<file path="src/rtl/branch_predictor.sv">
//==============================================================================
// Module : branch_predictor
// 16-entry direct-mapped BTB with 2-bit counters; optional gshare counter
// indexing and history repair enabled by macro BP_GSHARE_EN.
// Rev    : 1.0
//==============================================================================
`default_nettype none

module branch_predictor (
    input  logic        clk,
    input  logic        rst_n,
    input  logic [31:0] if_pc,
    output logic        pred_taken,
    output logic [31:0] pred_target,
    output logic [3:0]  pred_ghr,
    input  logic        upd_valid,
    input  logic [31:0] upd_pc,
    input  logic [31:0] upd_target,
    input  logic        upd_taken,
    input  logic        upd_pred_taken,
    input  logic [31:0] upd_pred_target,
    input  logic [3:0]  upd_ghr,
    output logic        mispredict,
    output logic [31:0] redirect_pc,
    output logic [15:0] mispred_cnt
);

    localparam int unsigned ENTRIES   = 16;
    localparam int unsigned TAG_W     = 26;
    localparam logic [1:0]  CTR_RESET = 2'b01;
    localparam logic [1:0]  CTR_ALLOC = 2'b10;
    localparam logic [1:0]  CTR_MAX   = 2'b11;
    localparam logic [1:0]  CTR_MIN   = 2'b00;
    localparam logic [15:0] CNT_MAX   = 16'hFFFF;

    logic [ENTRIES-1:0] r_valid;
    logic [TAG_W-1:0]   r_tag    [ENTRIES];
    logic [31:0]        r_target [ENTRIES];
    logic [1:0]         r_ctr    [ENTRIES];
    logic [15:0]        r_mispred_cnt;

    logic [3:0]  w_lk_idx;
    logic [3:0]  w_lk_cidx;
    logic [3:0]  w_up_idx;
    logic [3:0]  w_up_cidx;
    logic [3:0]  w_ghr;
    logic        w_lk_hit;
    logic        w_up_hit;
    logic [31:0] w_if_pc_plus4;
    logic [31:0] w_upd_pc_plus4;

    assign w_lk_idx = if_pc[5:2];
    assign w_up_idx = upd_pc[5:2];

`ifdef BP_GSHARE_EN
    logic [3:0] r_ghr;

    // A mispredict rebuilds history from the branch's own snapshot so that
    // outcomes shifted in on the wrong path are discarded.
    always_ff @(posedge clk or negedge rst_n) begin
        if (!rst_n) begin
            r_ghr <= 4'b0000;
        end else if (upd_valid) begin
            if (mispredict) begin
                r_ghr <= {upd_ghr[2:0], upd_taken};
            end else begin
                r_ghr <= {r_ghr[2:0], upd_taken};
            end
        end
    end

    assign w_ghr     = r_ghr;
    assign w_lk_cidx = w_lk_idx ^ r_ghr;
    assign w_up_cidx = w_up_idx ^ upd_ghr;

    logic w_unused;
    assign w_unused = ^{if_pc[1:0], upd_pc[1:0]};
`else
    assign w_ghr     = 4'b0000;
    assign w_lk_cidx = w_lk_idx;
    assign w_up_cidx = w_up_idx;

    logic w_unused;
    assign w_unused = ^{upd_ghr, if_pc[1:0], upd_pc[1:0]};
`endif

    assign w_if_pc_plus4  = if_pc + 32'd4;
    assign w_upd_pc_plus4 = upd_pc + 32'd4;

    assign w_lk_hit = r_valid[w_lk_idx] && (r_tag[w_lk_idx] == if_pc[31:6]);
    assign w_up_hit = r_valid[w_up_idx] && (r_tag[w_up_idx] == upd_pc[31:6]);

    assign pred_taken  = w_lk_hit && r_ctr[w_lk_cidx][1];
    assign pred_target = pred_taken ? r_target[w_lk_idx] : w_if_pc_plus4;
    assign pred_ghr    = w_ghr;

    assign mispredict  = upd_valid &&
                         ((upd_taken != upd_pred_taken) ||
                          (upd_taken && (upd_target != upd_pred_target)));
    assign redirect_pc = upd_taken ? upd_target : w_upd_pc_plus4;
    assign mispred_cnt = r_mispred_cnt;

    always_ff @(posedge clk or negedge rst_n) begin
        if (!rst_n) begin
            r_valid <= '0;
            for (int i = 0; i < ENTRIES; i++) begin
                r_ctr[i] <= CTR_RESET;
            end
        end else if (upd_valid) begin
            if (w_up_hit) begin
                if (upd_taken && (r_ctr[w_up_cidx] != CTR_MAX)) begin
                    r_ctr[w_up_cidx] <= r_ctr[w_up_cidx] + 2'b01;
                end else if (!upd_taken && (r_ctr[w_up_cidx] != CTR_MIN)) begin
                    r_ctr[w_up_cidx] <= r_ctr[w_up_cidx] - 2'b01;
                end
            end else if (upd_taken) begin
                r_valid[w_up_idx]  <= 1'b1;
                r_ctr[w_up_cidx]   <= CTR_ALLOC;
            end
        end
    end

    // Tag/target writes during reset are harmless: valid stays clear and
    // any later allocation rewrites both fields.
    always_ff @(posedge clk) begin
        if (upd_valid && upd_taken) begin
            r_tag[w_up_idx]    <= upd_pc[31:6];
            r_target[w_up_idx] <= upd_target;
        end
    end

    always_ff @(posedge clk or negedge rst_n) begin
        if (!rst_n) begin
            r_mispred_cnt <= 16'h0000;
        end else if (mispredict && (r_mispred_cnt != CNT_MAX)) begin
            r_mispred_cnt <= r_mispred_cnt + 16'h0001;
        end
    end

endmodule

`default_nettype wire

</file>
<file path="config.mk">
export PLATFORM = asap7
export DESIGN_NAME = branch_predictor
export DESIGN_NICKNAME = d
export VERILOG_FILES = /design/src/rtl/branch_predictor.sv
export SDC_FILE = /design/constraint.sdc
export NUM_CORES = 1
export LEC_CHECK = 0
export BUFFER_PORTS_ARGS = -buffer_cell BUFx2_ASAP7_75t_R
export CORE_MARGIN = 0.5
export CORE_UTILIZATION = 40
export CORNER = TC
export CTS_BUF_LIST = BUFx4_ASAP7_75t_R
export CTS_CLUSTER_SIZE = 10
export DETAILED_ROUTE_END_ITERATION = 6
export GPL_TIMING_DRIVEN = 0
export PLACE_DENSITY = 0.69
export SLEW_MARGIN = 20
export SYNTH_ARGS = -nofsm -noshare
export SYNTH_HDL_FRONTEND = slang
export SYNTH_SLANG_ARGS = --single-unit
</file>
<file path="constraint.sdc">
# times in ps, capacitances in fF
create_clock -name clk -period 563 [get_ports clk]
set_clock_uncertainty 15 [all_clocks]
set_input_delay 28.15 -clock clk [delete_from_list [all_inputs] [get_ports clk]]
set_output_delay 28.15 -clock clk [all_outputs]
set_load 5 [all_outputs]
</file>
Yosys cells after proc, flatten, opt, wreduce, memory -nomap -nowiden

Memory sizes are Yosys's and may differ from the RTL's.
Index checks and enable logic that the tools add are counted.

Add/subtract/negate cells: 5
Multipliers: 0
Divide/modulo/power cells: 0
Order comparisons: 6
Eq/ne operators: 7
Shift operators: 0
Mux-type cells: 24
Bitwise logic cells: 7
Reduce and logical (&&, ||, !) cells: 17

Operators with widths:

| kind                                                                                 | number |
|---|---|
| 32-bit two-way mux                                                                   | 6 |
| 32-bit by 3-bit adder with 32-bit output (second input constant)                     | 2 |
| 32-bit bitwise mux                                                                   | 2 |
| 26-bit == test                                                                       | 2 |
| 32-bit != test                                                                       | 1 |
| 16-bit OR                                                                            | 2 |
| 16-bit by 1-bit adder with 16-bit output (second input constant)                     | 1 |
| 16-bit AND                                                                           | 1 |
| 2-bit binary-select mux with 4-bit select                                            | 2 |
| 16-bit != test (second input constant)                                               | 1 |
| 16-bit NOT                                                                           | 1 |
| 1-bit logical AND                                                                    | 11 |
| 5-bit greater-or-equal comparator (second input constant)                            | 2 |
| 4-bit by 5-bit < comparator with 1-bit output (second input constant)                | 2 |
| 2-bit two-way mux                                                                    | 5 |
| 4-bit NOT with 5-bit output                                                          | 2 |
| 1-bit binary-select mux with 4-bit select                                            | 2 |
| 2-bit demux with 4-bit select                                                        | 1 |
| 3-bit AND reduction                                                                  | 2 |
| 5-bit by 1-bit < comparator with 1-bit output (second input constant)                | 1 |
| 1-bit two-way mux                                                                    | 5 |
| 1-bit demux with 4-bit select                                                        | 1 |
| 4-bit by 1-bit greater-or-equal comparator with 1-bit output (second input constant) | 1 |
| 2-bit nonzero test                                                                   | 2 |
| 8 further kinds                                                                      | 8 |

Register bits: 64
Bits in latches: 0
Memory bits (writable): 928
ROM bits: 0
Bits of input ports: 137
Output and inout bits: 86
Logic and storage cells: 86
Memories kept: 2

Memory list:

| name     | words | width | read ports | clocked after Yosys merged registers in | wr ports | line | RTL |
|---|---|---|---|---|---|---|---|
| r_target | 16    | 32    | 1          | 0                                       | 1        | 38   | `logic [31:0] r_target [ENTRIES];` |
| r_tag    | 16    | 26    | 2          | 0                                       | 1        | 37   | `logic [TAG_W-1:0] r_tag [ENTRIES];` |

Depth between registers and ports, before layout

Gate-level depths: netlist of run 1.

Depth after elaboration: 9
Depth in mapped cells: 15
Mapped depth without buffers: 10

Least setup slack after synthesis of run 1

No wires, ideal clock.

Kind: input to output
Start point: input if_pc[2]
End point: output pred_target[31]
Arrival time: 455.0 ps
Required time: 519.8 ps
Setup slack: 64.8 ps
Stages on the path: 12
Buffers on the path: 2
Cells stage by stage: BUFx3 > BUFx6f > AND5x2 > AND5x1 > AND5x1 > AND5x1 > AND5x1 > AND3x1 > AND3x1 > AND2x2 > XNOR2x2 > OAI21x1

Cells in the longest elaborated chain, start to end: 6
Elaborated cells between the ends (all ways): 13

RTL lines:

| what                                                       | line | RTL |
|---|---|---|
| start: declaration                                         | 12   | `input logic [31:0] if_pc,` |
| branches (longest 5 deep; another with memory 16 x 26 bit) | -    |  |
| 32-bit two-way mux (*)                                     | 94   | `assign pred_target = pred_taken ? r_target[w_lk_idx] : w_if_pc_plus4;` |
| end: declaration                                           | 14   | `output logic [31:0] pred_target,` |

Mark *: on every way between the ends. The select of a mux whose other input is x is not followed.

Worst setup path in the final report of run 1

Start point: input if_pc[3]
End point: output pred_target[18]

The elaborated chain is that of the path after synthesis.

==> metrics.yaml, run 1 <==
die_area_sq_um: 2160
synth_top_area_share_pct: 32.7
drt-total-wl_microns: 38200
synth_comb_area_leader: "compound AO/OA/AOI/OAI gates"
power.clock.fraction_pct: 23.4
vias_per_cell: 9.55
cp-start-kind: "input pin"
grt_max_degree: 65
fin_hold_ws_ps: 10.0
wl_per_cell_microns: 4.66
dieHeight_microns: 46.5
synth_warnings: 1
yosys-top-cells-count: "AO21x1, DFFHQNx1, NAND2x1"
htreeDepth: 4
violations: "setup timing"
relSlewSlack_pct: 54.1
grt_usage_pct: 20.4
worst_slack_ps: -88.9
run_status: "finished, violations left"
fmax_mhz: 1530
min_from: "upd_target[23]"
power_frac_comb_pct: 30.1
cts_tree: "done"
synth.area.top_cells: "DFFHQNx1, AO21x1, OA211x2"
p_int_mw: 4.65
die_x_microns: 46.5
numCtsBuffers: 172
io_pins: 223
setup_viol: 33
grt_pass1_wl_microns: 49200
synthSimpleGateAreaFrac_pct: 26.6
path_class: "in2out"
synth.most_common_cell: "AO21x1"
antenna_cells: 0
synth_cell_types: 49
clk_pin_slew_worst_paths_ps: 18
synth_area_sq_um: 826
drc: 0
p_sw_share_pct: 32.3
maxSlewViolCount: 0
cts_sinks: 992
hold_violations: 0
clock_path_buffers: 3
initial_core_util_pct: 40.2
synth.ff_latch_count: 992
synthArstFlopShare_pct: 6.45
ys.flop_type: "DFFHQNx1"
path_max_fanout: 10
syn2layout_area_growth_pct: 10.9
p_leak_nw: 773
worst_hold_path.num_cells: 7
post-route-min-period_ps: 652
wl_m3_microns: 16500
numPortBuffers: 173
synth_compound_area_share_pct: 26.8
synth.avg_cell_area_sq_um: 0.120
r2r-start: "r_tag[13][8]"
min_period_over_period_pct: 116
power_mw: 6.87
yosys.area_share.adder_pct: 0
power_frac_seq_pct: 46.5
max-cap-violations: 0
ir_worst_vdd_mv: 2.15
vias: 78400
firstDrtPassIters: 5
reg2reg_to: "r_ctr[26]"
clock_latency_ps: 147
r2r_cells: 14
powerDensity_nw_per_um2: 7490
hold_end: "r_target[14][23]"
synth_xor_area_share_pct: 1.94
ys_seq_area_share_pct: 35.7
grt_pass1_vias: 63300
required_ps: 520
initialDrtViolationCount: 2208
tightestPinTransition_ps: 147
gp_congestion: 0.773
syn-instance-count: 6874
place_hpwl_microns: 27000
nNetsFinal: 7826
wl_m4_microns: 8450
yosysTopAreaCell: "DFFHQNx1"
grt.overflow.total: 0
routedLengthm2_microns: 10200
rrSetupSlack_ps: 14
critPathCaptureType: "primary output"
cp.arrival_ps: 609
min_path_type: "in2reg"
final_antenna_net_count: 0
num_rows: 168
nFillCells: 10500
drive_above_1_share_pct: 38.4
cts_root_buf: "BUFx4"
switching_power_mw: 2.22
grt_setup_unrepaired: "true"
dp_slack_ps: -120
coreArea_sq_um: 2060
==> placed cells by master (no fill, tap or decap), types with 8 or more instances in the layout <==
| cell type | netlist | routed |
|---|---|---|
| INVx1 | 537 | 536 |
| OA21x2 | 99 | 99 |
| BUFx4 | 0 | 236 |
| OR2x2 | 76 | 76 |
| OA211x2 | 534 | 534 |
| AO31x2 | 19 | 19 |
| AO22x1 | 31 | 31 |
| BUFx6f | 10 | 25 |
| AO21x1 | 1227 | 1218 |
| AOI22x1 | 11 | 11 |
| OA33x2 | 17 | 17 |
| BUFx4f | 6 | 8 |
| AO21x2 | 0 | 9 |
| NOR2x1 | 616 | 609 |
| XOR2x2 | 21 | 21 |
| BUFx12f | 5 | 11 |
| DFFHQNx1 | 928 | 928 |
| AOI211x1 | 14 | 14 |
| AO33x2 | 16 | 16 |
| AO32x1 | 8 | 8 |
| OR3x1 | 252 | 245 |
| XNOR2x2 | 79 | 79 |
| OR4x1 | 47 | 47 |
| BUFx2 | 594 | 1066 |
| BUFx3 | 40 | 118 |
| INVx2 | 2 | 31 |
| OAI21x1 | 63 | 63 |
| NOR3x1 | 28 | 28 |
| TIEHIx1 | 1 | 64 |
| AOI21x1 | 26 | 26 |
| OR5x1 | 11 | 11 |
| DFFASRHQNx1 | 64 | 64 |
| AND3x1 | 158 | 156 |
| AND4x1 | 47 | 47 |
| NAND2x1 | 621 | 621 |
| OA31x2 | 17 | 17 |
| AND2x2 | 556 | 556 |
| OAI22x1 | 28 | 28 |
| AND5x1 | 15 | 12 |
| AO221x1 | 19 | 19 |
==> layer usage <==
metal	track usage (%)	share of wire [%]
M7	0.0537	0.037
M3	37.9	43
M5	8.94	7.5
M2	40.1	27
M6	0.0318	0.62
M4	13.8	22
==> layout make-up <==
type                       instances  area, sq um  area share (%)
multi-input combinational       4685          459            50.1
sequential                       992          295            32.2
buffer                           652         50.9            5.56
timing repair buffer             578         44.9            4.90
clock buffer                     236         24.1            2.63
inverter                         540         23.7            2.59
tap                              421         12.3            1.34
clock inverter                    41         3.75           0.409
tie                               68         2.97           0.325
==> cell families (layout without fill, tap and decap cells) <==
group	Yosys count	in the layout
AND/OR/NAND/NOR	2442	2442
other	2	68
AO/OA/AOI/OAI	2143	2143
buffers and inverters	1195	2047
XOR/XNOR	100	100
flip-flops	992	992
==> critical path, stage by stage <==
cell and delay [ps]:
BUFx2 36, INVx1 63, BUFx2 67, OA211x2 60
OA21x2 29, AO21x1 23, AO21x1 35, XNOR2x2 36
AND3x1 26, AND5x2 48, BUFx6f 30, BUFx12f 24
NOR2x2 13, AO21x2 34, BUFx6f 26
==> metrics by stage <==
stage          cell area, sq um  TNS [ps]  utilization [%]  std cells
6_report                    916     -2529             44.5       8213
5_1_grt                     916     -2854             44.5       8213
3_3_place_gp                854     -4043             41.5       7534
4_1_cts                     913     -2378             44.4       8195
2_1_floorplan               829         0                -       6940
3_5_place_dp                854     -3906             41.5       7534
==> repair_timing <==
action / 4_1_cts / 5_1_grt
setup buffers: 47 / 16
pin swaps: 20 / 13
endpoints found under the hold margin: 1020 / 15
setup endpoints to repair: 36 / 35
gates cloned: 1 / 1
hold buffers: 337 / 4
==> power by group through the flow <==
stage / clock network, mW / logic [mW] / registers, mW
5_1_grt: 1.65 / 2.10 / 3.21
6_report: 1.61 / 2.07 / 3.19
2_1_floorplan: 0 / 1.57 / 3.21
3_3_place_gp: 0 / 1.86 / 3.26
3_5_place_dp: 0 / 1.88 / 3.27
4_1_cts: 1.57 / 1.99 / 3.19
==> registers in the layout, summed over array words and instances, names as in the netlist <==
register     flops
r_target       512
r_valid         16
r_ctr           32
r_tag          416
mispred_cnt     16
==> worst max path at each step <==
stage	cells after the start	end	from	slack [ps]
global placement	15	pred_target[22]	if_pc[3]	-125
floorplan	12	pred_target[31]	if_pc[2]	65
finish	15	pred_target[18]	if_pc[3]	-89
CTS	13	pred_target[5]	r_tag[14][18]	-84
detailed placement	15	pred_target[18]	if_pc[3]	-120
global route	13	pred_target[5]	r_tag[14][17]	-99
No activity file was read; power rests on OpenSTA's default activity.
==> inputs of run 2 (changes only) <==
- GPL_TIMING_DRIVEN: 0 -> 1
==> run 2 against run 1 <==
Maximum frequency grew 1.5%. Highest routed layer unchanged. Total power shrank 2.0%. Worst setup slack gained 9.7 ps. The flow still finishes with violations (setup timing). Global-route usage shrank 5.8 points. Cell area shrank 1.8%. Sequential share of layout area grew 0.60 points. Largest power group unchanged. Worst hold slack lost 1.2 ps. Die area is the same.
==> metrics.yaml, run 2 (synthesis results as in run 1) <==
gp_congestion: 0.653
numCtsBuffers: 171
initialDrtViolationCount: 1994
clock_path_buffers: 3
path_max_fanout: 14
grt_usage_pct: 14.5
initial_core_util_pct: 40.2
grt_setup_unrepaired: "true"
tightestPinTransition_ps: 290
powerDensity_nw_per_um2: 7480
p_leak_nw: 762
dp_slack_ps: -13.8
min_period_over_period_pct: 114
final_antenna_net_count: 0
die_x_microns: 46.5
cts_sinks: 992
coreArea_sq_um: 2060
grt_max_degree: 167
drive_above_1_share_pct: 35.3
stdcell_count: 7872
fmax_mhz: 1560
grt.overflow.total: 0
layout_commonest_cell: "AO21x1"
run_status: "finished, violations left"
place_hpwl_microns: 17300
num_rows: 168
cts_tree: "done"
hold_violations: 0
grt_pass1_wl_microns: 37500
syn2layout_area_growth_pct: 8.85
path_class: "reg2out"
final_cell_mix: "AO21x1, DFFHQNx1, NAND2x1, NOR2x1, AND2x2"
antenna_cells: 0
firstDrtPassIters: 5
cp_top_family: "simple AND/OR/NAND/NOR gates"
fin_tns_setup_ps: -2244
max-cap-violations: 0
dpl_cell_area_sq_um: 841
fin_util_pct: 43.7
post-route-min-period_ps: 642
cp-start-kind: "register"
ir_worst_vdd_mv: 2.49
placedCellCount: 7228
clock_latency_ps: 141
dieHeight_microns: 46.5
largest_register_ffs: 512
top_register: "r_target"
die_area_sq_um: 2160
relSlewSlack_pct: 9.33
nNetsFinal: 7482
htreeDepth: 4
critPathCaptureType: "primary output"
setup_viol: 34
final_cell_area_sq_um: 899
violations: "setup timing"
cp.arrival_ps: 599
io_pins: 223
vias: 68200
crit_buf_inv: 3
drc: 0
grt_pass1_vias: 58100
min_path_type: "in2reg"
cts_root_buf: "BUFx4"
drt-total-wl_microns: 27000
worst_slack_ps: -79.2
critPathMaxStageDelay_ps: 58
maxSlewViolCount: 0
path_cells: "OR2x2, OA211x2, AO21x1, OR3x1, NAND3x1, AND4x1, AND4x1, AND5x1, BUFx6f, BUFx6f, NOR2x1, AO21x1, BUFx2"
numPortBuffers: 214
vias_per_cell: 8.66
required_ps: 520
top_regs: "r_target (512), r_tag (416), r_ctr (32)"
critical_path.slowest_cell: "DFFHQNx1"
wl_per_cell_microns: 3.43
clk_pin_slew_worst_paths_ps: 19
## run 2: cell count changes in the layout (fill, tap and decap cells not counted), moves of 8 or more
cell	change
BUFx4f	-8
AO21x1	+9
AO21x2	-9
BUFx12f	-8
BUFx3	+135
BUFx2	-557
BUFx6f	+82
BUFx10	+10
## run 2: power breakdown
part	leakage, nW	switching (mW)	internal [mW]
Clock	31.8	0.817	0.776
Combinational	507	0.902	1.06
Sequential	223	0.346	2.83
## run 2: layout make-up
class                           instances  area [sq um]
Inverter                              540          23.9
Tap cell                              421          12.3
Clock inverter                         40          4.10
Clock buffer                          239          24.4
Fill cell                           10100          1160
Multi-Input combinational cell       4685           458
Sequential cell                       992           295
Tie cell                               68          2.97
Timing Repair Buffer                  887          79.1
## run 2: through the flow
step	hold slack (ps)	power (mW)
CTS	0.315	6.68
global placement	42.3	5.04
detailed placement	41.9	5.06
global route	1.17	6.89
finish	8.86	6.73
floorplan	-13.5	4.78
## run 2: worst paths after layout
check | start | to | slack [ps] | cells after the start
max in group asynchronous | rst_n | r_ctr[3] | 368 | 11
min in group asynchronous | rst_n | r_ctr[15] | 19 | 10
worst min-delay path | upd_pc[30] | r_tag[13][24] | 9 | 6
worst max-delay path | r_tag[6][13] | pred_target[19] | -79 | 13
worst min register to register | r_ctr[4] | r_ctr[4] | 41 | 1
worst max register to register | r_tag[9][5] | r_ctr[30] | 42 | 12
## run 2: metal layers
metal / global-route usage, % / wire, microns / vias up / part of all wire (%)
M3: 28.1 / 12300 / 6349 / 46
M4: 6.71 / 5090 / 724 / 19
M5: 3.05 / 864 / 30 / 3.2
M6: 0.107 / 41 / 2 / 0.15
M2: 33.2 / 8660 / 37000 / 32
M7: 0.0537 / 11 / - / 0.041
M1: - / - / 24100 / -
## run 2: what timing repair did
action | CTS | global route
hold buffers | 316 | 0
pin swaps | 32 | 0
setup buffers | 44 | 2
gates resized for setup | 32 | 8
gates cloned | 1 | 0
endpoints found under the setup margin | 33 | 33
endpoints found under the hold margin | 1023 | 0
## run 2: worst reg2reg max path, delay by kind of cell, from the launching register on
kind	cells	stage delay [ps]
compound gates	3	96
buf+inv	2	70
flops	1	62
simple gates	7	251
